### src/rtl/bshift_pkg.sv
// Shared definitions for the barrel-shift arbiter: default widths, shift-mode
// encodings and the round-robin pointer wrap helper.
package bshift_pkg;

  localparam int DEF_DATA_W  = 8;
  localparam int DEF_SHAMT_W = 3;
  localparam int PTR_W       = 2;

  localparam logic ROT = 1'b1;
  localparam logic SHL = 1'b0;

  function automatic logic [PTR_W-1:0] next_rr(input logic [PTR_W-1:0] ptr,
                                               input int unsigned n);
    logic [PTR_W-1:0] nxt;
    if ((32'(ptr) + 32'd1) >= n) begin
      nxt = '0;
    end else begin
      nxt = ptr + 2'd1;
    end
    return nxt;
  endfunction

endpackage

### src/rtl/bshift_core.sv
// Combinational shift/rotate-left core built from log2 mux layers, where
// layer k moves the word by 2**k positions when shamt bit k is set.
module bshift_core
  import bshift_pkg::*;
#(
  parameter int DATA_W  = DEF_DATA_W,
  parameter int SHAMT_W = DEF_SHAMT_W
) (
  input  logic [DATA_W-1:0]  data_i,
  input  logic [SHAMT_W-1:0] shamt_i,
  input  logic               rot_i,
  output logic [DATA_W-1:0]  result_o
);

  logic [DATA_W-1:0] stage_s [SHAMT_W+1];

  assign stage_s[0] = data_i;

  for (genvar k = 0; k < SHAMT_W; k++) begin : g_stage
    localparam int AMT     = 1 << k;
    localparam int ROT_AMT = AMT % DATA_W;

    logic [DATA_W-1:0] shl_s;
    logic [DATA_W-1:0] rol_s;

    // A layer that moves by DATA_W or more flushes a logical shift to zero
    if (AMT >= DATA_W) begin : g_shl_flush
      assign shl_s = '0;
    end else begin : g_shl_move
      assign shl_s = stage_s[k] << AMT;
    end

    if (ROT_AMT == 0) begin : g_rol_id
      assign rol_s = stage_s[k];
    end else begin : g_rol_move
      assign rol_s = (stage_s[k] << ROT_AMT) | (stage_s[k] >> (DATA_W - ROT_AMT));
    end

    assign stage_s[k+1] = !shamt_i[k]   ? stage_s[k] :
                          (rot_i == SHL) ? shl_s      : rol_s;
  end

  assign result_o = stage_s[SHAMT_W];

endmodule

### src/rtl/barrel_shift_arbiter.sv
// Round-robin arbiter sharing one barrel-shift core between NUM_REQ
// valid/ready requesters, with a single tagged result register.
module barrel_shift_arbiter
  import bshift_pkg::*;
#(
  parameter int NUM_REQ = 2,
  parameter int DATA_W  = DEF_DATA_W,
  parameter int SHAMT_W = DEF_SHAMT_W,
  parameter int ID_W    = 2
) (
  input  logic                       clk,
  input  logic                       rst,
  input  logic [NUM_REQ-1:0]         req_valid_i,
  output logic [NUM_REQ-1:0]         req_ready_o,
  input  logic [NUM_REQ*DATA_W-1:0]  req_data_i,
  input  logic [NUM_REQ*SHAMT_W-1:0] req_shamt_i,
  input  logic [NUM_REQ-1:0]         req_rot_i,
  output logic                       rsp_valid_o,
  input  logic                       rsp_ready_i,
  output logic [DATA_W-1:0]          rsp_data_o,
  output logic [ID_W-1:0]            rsp_id_o,
  output logic [7:0]                 busy_cnt_o
);

  logic [PTR_W-1:0]   rr_ptr_q,    rr_ptr_d;
  logic               rsp_valid_q, rsp_valid_d;
  logic [DATA_W-1:0]  rsp_data_q,  rsp_data_d;
  logic [ID_W-1:0]    rsp_id_q,    rsp_id_d;
  logic [7:0]         busy_cnt_q,  busy_cnt_d;

  logic               open_s;
  logic [NUM_REQ-1:0] grant_s;
  logic [ID_W-1:0]    sel_s;
  logic               xfer_s;
  logic [DATA_W-1:0]  op_data_s;
  logic [SHAMT_W-1:0] op_shamt_s;
  logic               op_rot_s;
  logic [DATA_W-1:0]  core_result_s;

  assign open_s = !rsp_valid_q || rsp_ready_i;

  // Grants are held off during reset so nothing is accepted into a register
  // that is being cleared.
  always_comb begin
    grant_s = '0;
    sel_s   = '0;
    if (open_s && !rst) begin
      for (int off = 0; off < NUM_REQ; off++) begin
        for (int i = 0; i < NUM_REQ; i++) begin
          if ((grant_s == '0) && req_valid_i[i] &&
              (((32'(rr_ptr_q) + 32'(off)) % 32'(NUM_REQ)) == 32'(i))) begin
            grant_s[i] = 1'b1;
            sel_s      = ID_W'(i);
          end else begin
            grant_s = grant_s;
          end
        end
      end
    end else begin
      grant_s = '0;
    end
  end

  assign xfer_s = |(grant_s & req_valid_i);

  always_comb begin
    op_data_s  = '0;
    op_shamt_s = '0;
    op_rot_s   = SHL;
    for (int i = 0; i < NUM_REQ; i++) begin
      if (sel_s == ID_W'(i)) begin
        op_data_s  = req_data_i[i*DATA_W +: DATA_W];
        op_shamt_s = req_shamt_i[i*SHAMT_W +: SHAMT_W];
        op_rot_s   = req_rot_i[i];
      end else begin
        op_rot_s = op_rot_s;
      end
    end
  end

  bshift_core #(
    .DATA_W  (DATA_W),
    .SHAMT_W (SHAMT_W)
  ) u_core (
    .data_i   (op_data_s),
    .shamt_i  (op_shamt_s),
    .rot_i    (op_rot_s),
    .result_o (core_result_s)
  );

  always_comb begin
    rr_ptr_d    = rr_ptr_q;
    rsp_valid_d = rsp_valid_q;
    rsp_data_d  = rsp_data_q;
    rsp_id_d    = rsp_id_q;
    busy_cnt_d  = busy_cnt_q;
    if (xfer_s) begin
      rsp_valid_d = 1'b1;
      rsp_data_d  = core_result_s;
      rsp_id_d    = sel_s;
      rr_ptr_d    = next_rr(PTR_W'(sel_s), NUM_REQ);
    end else if (rsp_valid_q && rsp_ready_i) begin
      rsp_valid_d = 1'b0;
    end else begin
      rsp_valid_d = rsp_valid_q;
    end
    // Counts stalled cycles only; a cycle with any grant is not a stall
    if ((|req_valid_i) && !xfer_s && (busy_cnt_q != 8'hFF)) begin
      busy_cnt_d = busy_cnt_q + 8'd1;
    end else begin
      busy_cnt_d = busy_cnt_q;
    end
  end

  always_ff @(posedge clk or posedge rst) begin
    if (rst) begin
      rr_ptr_q    <= '0;
      rsp_valid_q <= 1'b0;
      rsp_data_q  <= '0;
      rsp_id_q    <= '0;
      busy_cnt_q  <= 8'd0;
    end else begin
      rr_ptr_q    <= rr_ptr_d;
      rsp_valid_q <= rsp_valid_d;
      rsp_data_q  <= rsp_data_d;
      rsp_id_q    <= rsp_id_d;
      busy_cnt_q  <= busy_cnt_d;
    end
  end

  assign req_ready_o = grant_s;
  assign rsp_valid_o = rsp_valid_q;
  assign rsp_data_o  = rsp_data_q;
  assign rsp_id_o    = rsp_id_q;
  assign busy_cnt_o  = busy_cnt_q;

endmodule

### config.mk
export PLATFORM = asap7
export DESIGN_NAME = barrel_shift_arbiter
export DESIGN_NICKNAME = d
export VERILOG_FILES = /design/src/rtl/bshift_pkg.sv /design/src/rtl/bshift_core.sv /design/src/rtl/barrel_shift_arbiter.sv
export SDC_FILE = /design/constraint.sdc
export NUM_CORES = 1
export LEC_CHECK = 0
export BUFFER_PORTS_ARGS = -buffer_cell BUFx2_ASAP7_75t_R
export CORE_MARGIN = 1
export CORE_UTILIZATION = 30
export CORNER = WC
export CTS_BUF_LIST = BUFx4_ASAP7_75t_R
export DETAILED_ROUTE_END_ITERATION = 8
export SYNTH_ARGS = -nofsm -noshare
export SYNTH_HDL_FRONTEND = slang
export SYNTH_HIERARCHICAL = 1
export SYNTH_MINIMUM_KEEP_SIZE = 0
export SYNTH_SLANG_ARGS = --single-unit
### constraint.sdc
# times in ps, capacitances in fF
create_clock -name clk -period 1080 [get_ports clk]
set_input_delay 270 -clock clk [delete_from_list [all_inputs] [get_ports clk]]
set_output_delay 270 -clock clk [all_outputs]
set_load 0.5 [all_outputs]
==> flow_summary_export.csv, run 1 <==
group,metric,value,unit
layout,final.fill_count,400,
setup_path,startpoint_type,"primary input",
min_path,min_from,"rr_ptr_q[0]",
power,leakage,270.8,nW
drt,drcViolationCount,0,
sta,hold_viol_final,0,
power,vdd_drop_max,0.4349,mV
yosys,ys_types,32,
layout,drive_gt1_share,45.93,%
global_routing,overflow,0,
setup_path,path_cells,"BUFx2 > AND2x2 > OR4x1 > INVx3 > NOR2x1 > BUFx2",
floorplan,fp.dieArea,113.3,sq um
setup_path,crit_slowest_cell,"OR4x1",
global_routing,grt_pass1_vias,1652,
min_path,hp-class,"reg -> reg",
floorplan,die_x,10.64,um
setup_path,crit_fanout,16,
yosys,synth_warnings,33,
sta,skew,4.584,ps
sta,finalCritPeriodShare,77.84,%
setup_path,r2r_slack,418,ps
setup_path,cp_slowest_stage_delay,107,ps
drt,routed_wl,440,um
clock_network,clock-root-buffer,"BUFx4",
setup_path,critical_path_class,"in -> out",
setup_path,worstPathArrival,571,ps
floorplan,core_area,71.86,sq um
clock_network,cts_sinks,19,
floorplan,io_pins,50,
sta,fmax,1.190,GHz
layout,final_nets,276,
yosys,syn-mean-instance-area,0.1218,sq um
floorplan,num_rows,31,
sta,fin_setup_tns,0,ps
layout,multi_input_area,12.58,sq um
layout,antenna_cells,0,
yosys,ys_seq_area_share,32.14,%
drt,drtAntennaViolNets,0,
floorplan,die_h,10.64,um
global_routing,grt_max_degree,23,
drt,wl_m3,184,um
clock_network,post_cts.repair.setup_buffers,0,
clock_network,hold_buffers,0,
clock_network,clock_latency,73,ps
drt,wl_per_cell,1.429,um
setup_path,r2r_end,"rsp_data_o[2]",
yosys,ys_ff_latch,19,
clock_network,clock_path_buffers,2,
yosys,synth.cell_area,22.41,sq um
sta,slew_violations,0,
sta,setup_viol,0,
sta,tightest_slew,251.3,ps
power,power.total,49.74,uW
global_routing,grt_use_total,4.897,%
floorplan,initial_core_util,31.18,%
run,drv_cap,0,
min_path,hold_depth,1,
setup_path,cp.required,810,ps
drt,initialDrtViolationCount,43,
setup_path,r2r_start,"rsp_valid_o",
placement,numPortBuffers,48,
sta,grt_setup_unrepaired,"false",
clock_network,ctsResizeCount,0,
drt,dr.pass1.iters,3,
global_routing,grt_pass1_wl,739,um
sta,layout_min_cycle_time,840.6,ps
layout,area_growth,24.14,%
sta,maxSlewHeadroom,21.45,%
drt,m2_length,195,um
power,power_density,1788,nW/um^2
layout,regArea,7.203,sq um
setup_path,r2r_cells,9,
drt,vias_per_cell,5.604,
clock_network,cts_tree,"built",
yosys,syn_inst,184,
layout,post-route-util,38.71,%
placement,gp_congestion,0.5342,
clock_network,path_clk_slew,33,ps
setup_path,worstSetupEndpointType,"primary output",
drt,num_vias,1726,
drt,wl_m4,43,um
clock_network,htreeDepth,1,
placement,dp_hpwl,361.7,um
min_path,holdPathEnd,"rr_ptr_q[0]",
setup_path,critPathMostFrequentCell,"BUFx2",
run_status,outcome,"completed",
clock_network,numCtsBuffers,3,
## metrics by stage
stage               std cells  hold WS [ps]  area (sq um)  setup WS (ps)
floorplan                 202         79.57         23.20          358.2
global placement          304         87.14         27.45          233.0
detailed placement        304         87.15         27.45          227.7
CTS                       308         86.88         27.82          233.8
global route              308         89.10         27.82          216.6
finish                    308         86.33         27.82          239.4
## layout make-up
class / instances / share of cell area (%)
Sequential cell: 19 / 25.89
Timing Repair Buffer: 49 / 12.84
Clock buffer: 3 / 1.101
Tie cell: 20 / 3.145
Inverter: 31 / 5.084
Multi-Input combinational cell: 123 / 45.23
Tap cell: 62 / 6.499
Clock inverter: 1 / 0.2096
## report_power, final
part	internal (mW)	leakage [nW]	switching [mW]	total, mW
clock	0.00412	5.66	0.00491	0.00903
combinational	0.0119	212	0.00986	0.0219
sequential	0.0173	53.0	0.00147	0.0188
total	0.0332	271	0.0162	0.0497
## worst max-delay path: cells and delay by family
kind	cells	cell delay, ps
buf+inv	3	132
simple gates	3	166
## state kept, by name (all words and copies together) (netlist names)
signal and count:
rr_ptr_q 1, rsp_data_o 8, busy_cnt_o 8, rsp_id_o 1, rsp_valid_o 1
## cells by family after synthesis
family / after synthesis / share of synthesized area [%]
AOI/OAI and AO/OA: 60 / 29.47
xor gates and xnor gates: 3 / 2.147
buffers and inverters: 40 / 11.32
DFF: 19 / 32.14
other: 2 / 0.3904
and+or+nand+nor: 60 / 24.53
## per-layer routing
| layer | global-route usage, % | vias to the layer above | part of all wire, % |
|---|---|---|---|
| M1 | - | 722 | - |
| M2 | 11.71 | 909 | 44 |
| M3 | 8.470 | 79 | 42 |
| M4 | 1.875 | 16 | 9.8 |
| M5 | 2.063 | 0 | 3.9 |
| M6 | 0 | 0 | 0 |
| M7 | 0 | - | 0 |
## layout by cell type, fill, tap and decap left out, drive strengths merged
cell / netlist / layout
BUF: 9 / 52
INV: 31 / 32
AO21: 20 / 20
DFFASRHQN: 19 / 19
TIEHI: 1 / 19
AND2: 18 / 18
NAND2: 16 / 16
OA21: 11 / 11
OA211: 11 / 11
NOR2: 7 / 7
OR4: 6 / 6
AOI21: 6 / 6
OR3: 5 / 5
OAI21: 5 / 5
XNOR2: 3 / 3
AND3: 3 / 3
OAI22: 2 / 2
OA22: 2 / 2
AND4: 2 / 2
AO221: 2 / 2
AND5: 1 / 1
TIELO: 1 / 1
AO32: 1 / 1
OR2: 1 / 1
NOR3: 1 / 1
## how the worst max path moves through the flow
stage | start | endpoint | slack (ps) | depth (start not counted)
after global routing | req_valid_i[0] | req_ready_o[0] | 217 | 6
after detailed placement | req_valid_i[0] | rsp_data_o[2] | 228 | 10
after floorplan | req_valid_i[0] | req_ready_o[0] | 358 | 5
after CTS | req_valid_i[0] | req_ready_o[0] | 234 | 6
after global placement | req_valid_i[0] | rsp_data_o[2] | 233 | 10
final | req_valid_i[0] | req_ready_o[0] | 239 | 6
## cells in the mapped netlist
library cell | instances | area share, %
NAND2x1 | 16 | 6.2
OAI22x1 | 2 | 1.3
OR2x4 | 1 | 0.52
AO221x2 | 1 | 0.72
AO221x1 | 1 | 0.65
INVx3 | 2 | 0.65
OAI21x1 | 5 | 2.6
AO32x1 | 1 | 0.52
OA211x2 | 11 | 5.7
AO21x2 | 11 | 5.0
XNOR2x2 | 3 | 2.1
INVx1 | 29 | 5.7
OR4x1 | 6 | 2.7
AOI21x1 | 6 | 3.1
BUFx6f | 3 | 2.0
NOR3x1 | 1 | 0.72
BUFx2 | 3 | 0.98
TIELOx1 | 1 | 0.20
BUFx12f | 1 | 1.2
BUFx4f | 1 | 0.52
AND4x1 | 2 | 0.91
AO21x1 | 9 | 3.5
DFFASRHQNx1 | 19 | 32
AND5x1 | 1 | 0.52
OR3x1 | 5 | 2.0
AND3x1 | 3 | 1.2
OA22x2 | 2 | 1.3
BUFx3 | 1 | 0.39
TIEHIx1 | 1 | 0.20
OA21x2 | 11 | 5.0
NOR2x1 | 7 | 2.7
AND2x2 | 18 | 7.0
Power figures use the tool's default switching activity.
==> run 2: changes to the inputs <==
==> constraint.sdc (replaced) <==
# times in ps, capacitances in fF
create_clock -name clk -period 850 [get_ports clk]
set_input_delay 212.5 -clock clk [delete_from_list [all_inputs] [get_ports clk]]
set_output_delay 212.5 -clock clk [all_outputs]
set_load 0.5 [all_outputs]
==> run 2 against run 1 <==
Critical path depth is the same. Core utilization rose by 0.26 points. Via count decreased by 0.87%. Combinational power up 27%. Hold slack got worse by 1.0 ps. Sequential power grew 27%. Total power grew 29%. Critical path type unchanged. Sequential share of layout area fell by 0.18 points. Register-to-register slack lost 170 ps. Count of clock-buffer cells in the layout grew 1. Die area unchanged.
==> flow_summary_export.csv, run 2 (synthesized netlist as in run 1, its figures left out) <==
group,metric,value,unit
power,vdd_drop_max,0.5531,mV
power,total_switching_power,20.37,uW
setup_path,crit_slowest_cell,"OR4x1",
clock_network,clock_latency,72,ps
global_routing,grt_pass1_vias,1614,
setup_path,worstSetupEndpointType,"primary output",
power,power_density,2298,nW/um^2
setup_path,r2r_start,"rsp_valid_o",
power,leakage,273.8,nW
drt,vias_per_cell,5.519,
floorplan,die_x,10.64,um
global_routing,grt_pass1_wl,718,um
sta,holdWs,85.33,ps
drt,drcViolationCount,0,
sta,grt_setup_unrepaired,"false",
min_path,min_from,"rr_ptr_q[0]",
setup_path,r2r_slack,243,ps
floorplan,fp.dieArea,113.3,sq um
power,power_frac_comb,43.4,%
placement,gp_congestion,0.5334,
power,p_seq_share,37.0,%
layout,area_growth,24.99,%
global_routing,grt_use_total,4.791,%
layout,final_common_cell,"BUFx2",
sta,skew,2.899,ps
run,drv_cap,0,
sta,layout_min_cycle_time,663.0,ps
placement,dp_hpwl,363.2,um
setup_path,critPathMostFrequentCell,"BUFx2",
clock_network,hold_buffers,0,
setup_path,r2r_cells,10,
sta,tightest_slew,257.4,ps
clock_network,post_cts.repair.setup_buffers,0,
power,power.total,64.37,uW
clock_network,numCtsBuffers,3,
sta,maxSlewHeadroom,19.55,%
setup_path,r2r_end,"rsp_data_o[0]",
global_routing,overflow,0,
sta,slew_violations,0,
clock_network,clock-root-buffer,"BUFx4",
drt,drtAntennaViolNets,0,
power,clkPwrFrac,19.6,%
setup_path,critical_path_class,"in -> out",
clock_network,clock_path_buffers,2,
run_status,outcome,"completed",
global_routing,grt_max_degree,23,
layout,final_cell_mix,"BUFx2, INVx1, DFFASRHQNx1, TIEHIx1, AND2x2",
layout,final_nets,278,
drt,initialDrtViolationCount,43,
drt,wl_per_cell,1.426,um
sta,hold_viol_final,0,
setup_path,startpoint_type,"primary input",
floorplan,io_pins,50,
setup_path,path_buf_inv,3,
clock_network,cts_sinks,19,
setup_path,worstPathArrival,450,ps
sta,fmax,1.508,GHz
clock_network,htreeDepth,1,
min_path,holdPathEnd,"rr_ptr_q[0]",
sta,finalCritPeriodShare,78.00,%
layout,antenna_cells,0,
placement,numPortBuffers,48,
floorplan,num_rows,31,
drt,routed_wl,442,um
sta,fin_setup_tns,0,ps
clock_network,cts_tree,"built",
clock_network,path_clk_slew,31,ps
setup_path,crit_family,"simple AND/OR/NAND/NOR gates",
setup_path,cp.required,638,ps
min_path,hp-class,"reg -> reg",
floorplan,initial_core_util,31.18,%
power,internal_power,43.73,uW
sta,setup_viol,0,
floorplan,core_area,71.86,sq um
setup_path,crit_fanout,16,
layout,drive_gt1_share,46.37,%
clock_network,ctsResizeCount,0,
drt,dr.pass1.iters,3,
drt,num_vias,1711,
power,switching_share,31.65,%
floorplan,die_h,10.64,um
min_path,hold_depth,1,
setup_path,cp_slowest_stage_delay,71,ps
setup_path,path_cells,"BUFx2 > AND2x2 > OR4x1 > INVx3 > NOR2x1 > BUFx2",
[run 2: cell count changes in the layout (fill, tap and decap cells not counted)]
cell   delta
INVx2     -1
BUFx4     +1
BUFx2     +2
[run 2: how the worst max path moves through the flow]
stage                     slack, ps      startpoint        endpoint  cells after the start
after detailed placement        109  req_valid_i[0]   rsp_data_o[0]                     11
after CTS                       185  req_valid_i[0]  req_ready_o[0]                      6
after global routing            175  req_valid_i[0]   rsp_data_o[0]                     11
after floorplan                 187  req_valid_i[0]   rsp_data_o[3]                     10
after global placement          112  req_valid_i[0]   rsp_data_o[0]                     11
final                           187  req_valid_i[0]  req_ready_o[0]                      6
[run 2: final cells by class]
class	count	area (sq um)
Multi-Input combinational cell	123	12.58
Tie cell	20	0.8748
Timing Repair Buffer	51	3.718
Sequential cell	19	7.203
Clock buffer	4	0.4082
Inverter	31	1.414
Tap cell	62	1.808
Fill cell	398	43.86
[run 2: power by group through the flow]
stage	Sequential (mW)	Combinational, mW	Clock (mW)
floorplan	0.0241	0.0229	0
detailed placement	0.0244	0.0281	0
CTS	0.0239	0.0282	0.0131
finish	0.0238	0.0279	0.0126
global placement	0.0243	0.0281	0
global route	0.0240	0.0296	0.0135
[run 2: metrics by stage]
stage / util, % / instance area [sq um] / worst slack [ps] / std cells
2_1_floorplan: - / 23.20 / 186.5 / 202
3_3_place_gp: 38.41 / 27.60 / 112.1 / 306
3_5_place_dp: 38.41 / 27.60 / 109.1 / 306
4_1_cts: 38.97 / 28.01 / 185.2 / 310
5_1_grt: 38.97 / 28.01 / 174.8 / 310
6_report: 38.97 / 28.01 / 187.0 / 310
[run 2: worst register-to-register path: cells and delay by family (launching register included)]
family,cells,stage delay (ps)
and+or+nand+nor,5,224
AOI/OAI and AO/OA,4,219
DFF,1,104
buffers and inverters,1,56
[run 2: metal layers]
layer	vias up	wire length [um]	GRT usage [%]
M7	-	0	0
M6	0	0	0
M5	0	18	1.913
M4	18	47	2.092
M3	91	189	8.164
M2	876	187	11.48
M1	726	-	-
==> run 3: changes to the inputs <==
==> constraint.sdc (replaced) <==
# times in ps, capacitances in fF
create_clock -name clk -period 590 [get_ports clk]
set_input_delay 147.5 -clock clk [delete_from_list [all_inputs] [get_ports clk]]
set_output_delay 147.5 -clock clk [all_outputs]
set_load 0.5 [all_outputs]
==> run 3 against run 2 <==
Flip-flop and latch count unchanged. Global-route usage up 0.20 points. Count of clock-buffer cells in the layout down 1. Combinational power up 59%.
==> flow_summary_export.csv, run 3 (synthesized netlist as in run 1, its figures left out) <==
group,metric,value,unit
power,power_frac_comb,46.8,%
drt,m2_length,192,um
drt,dr.max_layer_used,"M5",
clock_network,clock_path_buffers,2,
sta,finalCritPeriodShare,96.42,%
placement,numPortBuffers,48,
setup_path,critical_path_class,"reg -> out",
floorplan,die_x,10.64,um
setup_path,r2r_start,"rr_ptr_q[0]",
layout,post-route-util,41.57,%
layout,drive_gt1_share,51.12,%
power,clkPwrFrac,17.2,%
run,drv_cap,0,
setup_path,critPathMostFrequentCell,"BUFx2",
clock_network,htreeDepth,1,
setup_path,worstSetupEndpointType,"primary output",
setup_path,path_cells,"AND2x2 > OR4x2 > INVx3 > BUFx2 > NOR2x1 > BUFx2",
sta,maxSlewHeadroom,23.45,%
sta,tightest_slew,245.0,ps
drt,vias_per_cell,5.455,
clock_network,numCtsBuffers,3,
floorplan,initial_core_util,31.18,%
run_status,outcome,"completed",
clock_network,cts_tree,"built",
placement,dp_hpwl,383.7,um
layout,final_cell_mix,"BUFx2, INVx1, DFFASRHQNx1, TIEHIx1, AND2x2",
drt,dr.pass1.iters,3,
layout,final_common_cell,"BUFx2",
sta,grt_setup_unrepaired,"false",
power,power.total,95.25,uW
layout,final_nets,298,
power,p_seq_share,36.0,%
sta,slew_violations,0,
drt,wl_m3,198,um
setup_path,cp_slowest_stage_delay,102,ps
sta,setup_viol,0,
clock_network,cts_sinks,19,
drt,drtAntennaViolNets,0,
setup_path,crit_fanout,6,
drt,routed_wl,446,um
min_path,hold_depth,1,
power,leakage,304.9,nW
min_path,holdPathEnd,"rr_ptr_q[0]",
sta,skew,4.442,ps
drt,drcViolationCount,0,
setup_path,r2r_cells,9,
min_path,min_from,"rr_ptr_q[0]",
clock_network,path_clk_slew,33,ps
sta,hold_viol_final,0,
layout,antenna_cells,0,
sta,holdWs,84.75,ps
floorplan,core_area,71.86,sq um
clock_network,hold_buffers,0,
setup_path,r2r_end,"rsp_data_o[6]",
power,power_density,3188,nW/um^2
floorplan,die_h,10.64,um
setup_path,cp.required,443,ps
clock_network,clock-root-buffer,"BUFx4",
setup_path,crit_slowest_cell,"DFFASRHQNx1",
layout,area_growth,33.31,%
floorplan,fp.dieArea,113.3,sq um
global_routing,grt_pass1_vias,1749,
placement,gp_congestion,0.5523,
drt,num_vias,1800,
min_path,hp-class,"reg -> reg",
global_routing,overflow,0,
drt,initialDrtViolationCount,30,
power,vdd_drop_max,0.6920,mV
floorplan,num_rows,31,
power,switching_share,32.12,%
power,internal_power,64.35,uW
setup_path,worstPathArrival,421,ps
global_routing,grt_use_total,4.991,%
clock_network,clock_latency,73,ps
global_routing,grt_pass1_wl,739,um
power,total_switching_power,30.59,uW
drt,wl_m4,38,um
sta,layout_min_cycle_time,568.9,ps
sta,fmax,1.758,GHz
setup_path,r2r_slack,40,ps
global_routing,grt_max_degree,20,
floorplan,io_pins,50,
drt,wl_per_cell,1.352,um
setup_path,startpoint_type,"register",
-- run 3: layer usage --
| metal | up-vias | global-route usage, % |
|---|---|---|
| M1 | 766 | - |
| M2 | 951 | 11.08 |
| M3 | 66 | 9.414 |
| M4 | 17 | 1.947 |
| M5 | 0 | 1.988 |
| M6 | 0 | 0 |
| M7 | - | 0 |
-- run 3: worst max-delay path: cells and delay by family, from the launching register on --
family / cells / cell delay [ps]
and+or+nand+nor: 3 / 147
DFF: 1 / 102
buffers and inverters: 3 / 97
-- run 3: how the worst max path moves through the flow --
| stage | from | endpoint | slack [ps] | depth (start not counted) |
|---|---|---|---|---|
| floorplan | req_valid_i[0] | rsp_data_o[3] | -2 | 10 |
| global route | rr_ptr_q[0] | req_ready_o[0] | 4 | 6 |
| CTS | rsp_valid_o | req_ready_o[0] | 6 | 6 |
| detailed placement | req_valid_i[0] | rsp_data_o[2] | -34 | 11 |
| finish | rr_ptr_q[0] | req_ready_o[0] | 21 | 6 |
| global placement | req_valid_i[0] | rsp_data_o[2] | -28 | 11 |
-- run 3: cell type report --
| class | instances | area (sq um) |
|---|---|---|
| Fill cell | 421 | 41.99 |
| Multi-Input combinational cell | 123 | 12.71 |
| Sequential cell | 19 | 7.203 |
| Timing Repair Buffer | 71 | 5.497 |
| Tap cell | 62 | 1.808 |
| Inverter | 31 | 1.414 |
| Tie cell | 20 | 0.8748 |
| Clock buffer | 3 | 0.3062 |
| Clock inverter | 1 | 0.05832 |
-- run 3: metrics by stage --
step	TNS [ps]	cell area [sq um]	std cells	setup WS (ps)
3_3_place_gp	-204.7	29.42	325	-28.50
5_1_grt	0	29.87	330	3.926
3_5_place_dp	-223.4	29.42	325	-33.83
4_1_cts	0	29.79	329	6.217
2_1_floorplan	-4.401	23.34	202	-2.369
6_report	0	29.87	330	21.11
-- run 3: power by group through the flow --
stage	Combinational [mW]	Clock (mW)	Sequential, mW
floorplan	0.0333	0	0.0348
global placement	0.0444	0	0.0351
detailed placement	0.0446	0	0.0351
CTS	0.0447	0.0170	0.0344
global route	0.0472	0.0179	0.0346
finish	0.0445	0.0164	0.0343
-- run 3: timing repair --
| item | 4_1_cts | 5_1_grt |
|---|---|---|
| setup buffers | 0 | 1 |
| endpoints found under the setup margin | 0 | 1 |
| gates resized for setup | 0 | 1 |
| endpoints found under the hold margin | 0 | 0 |
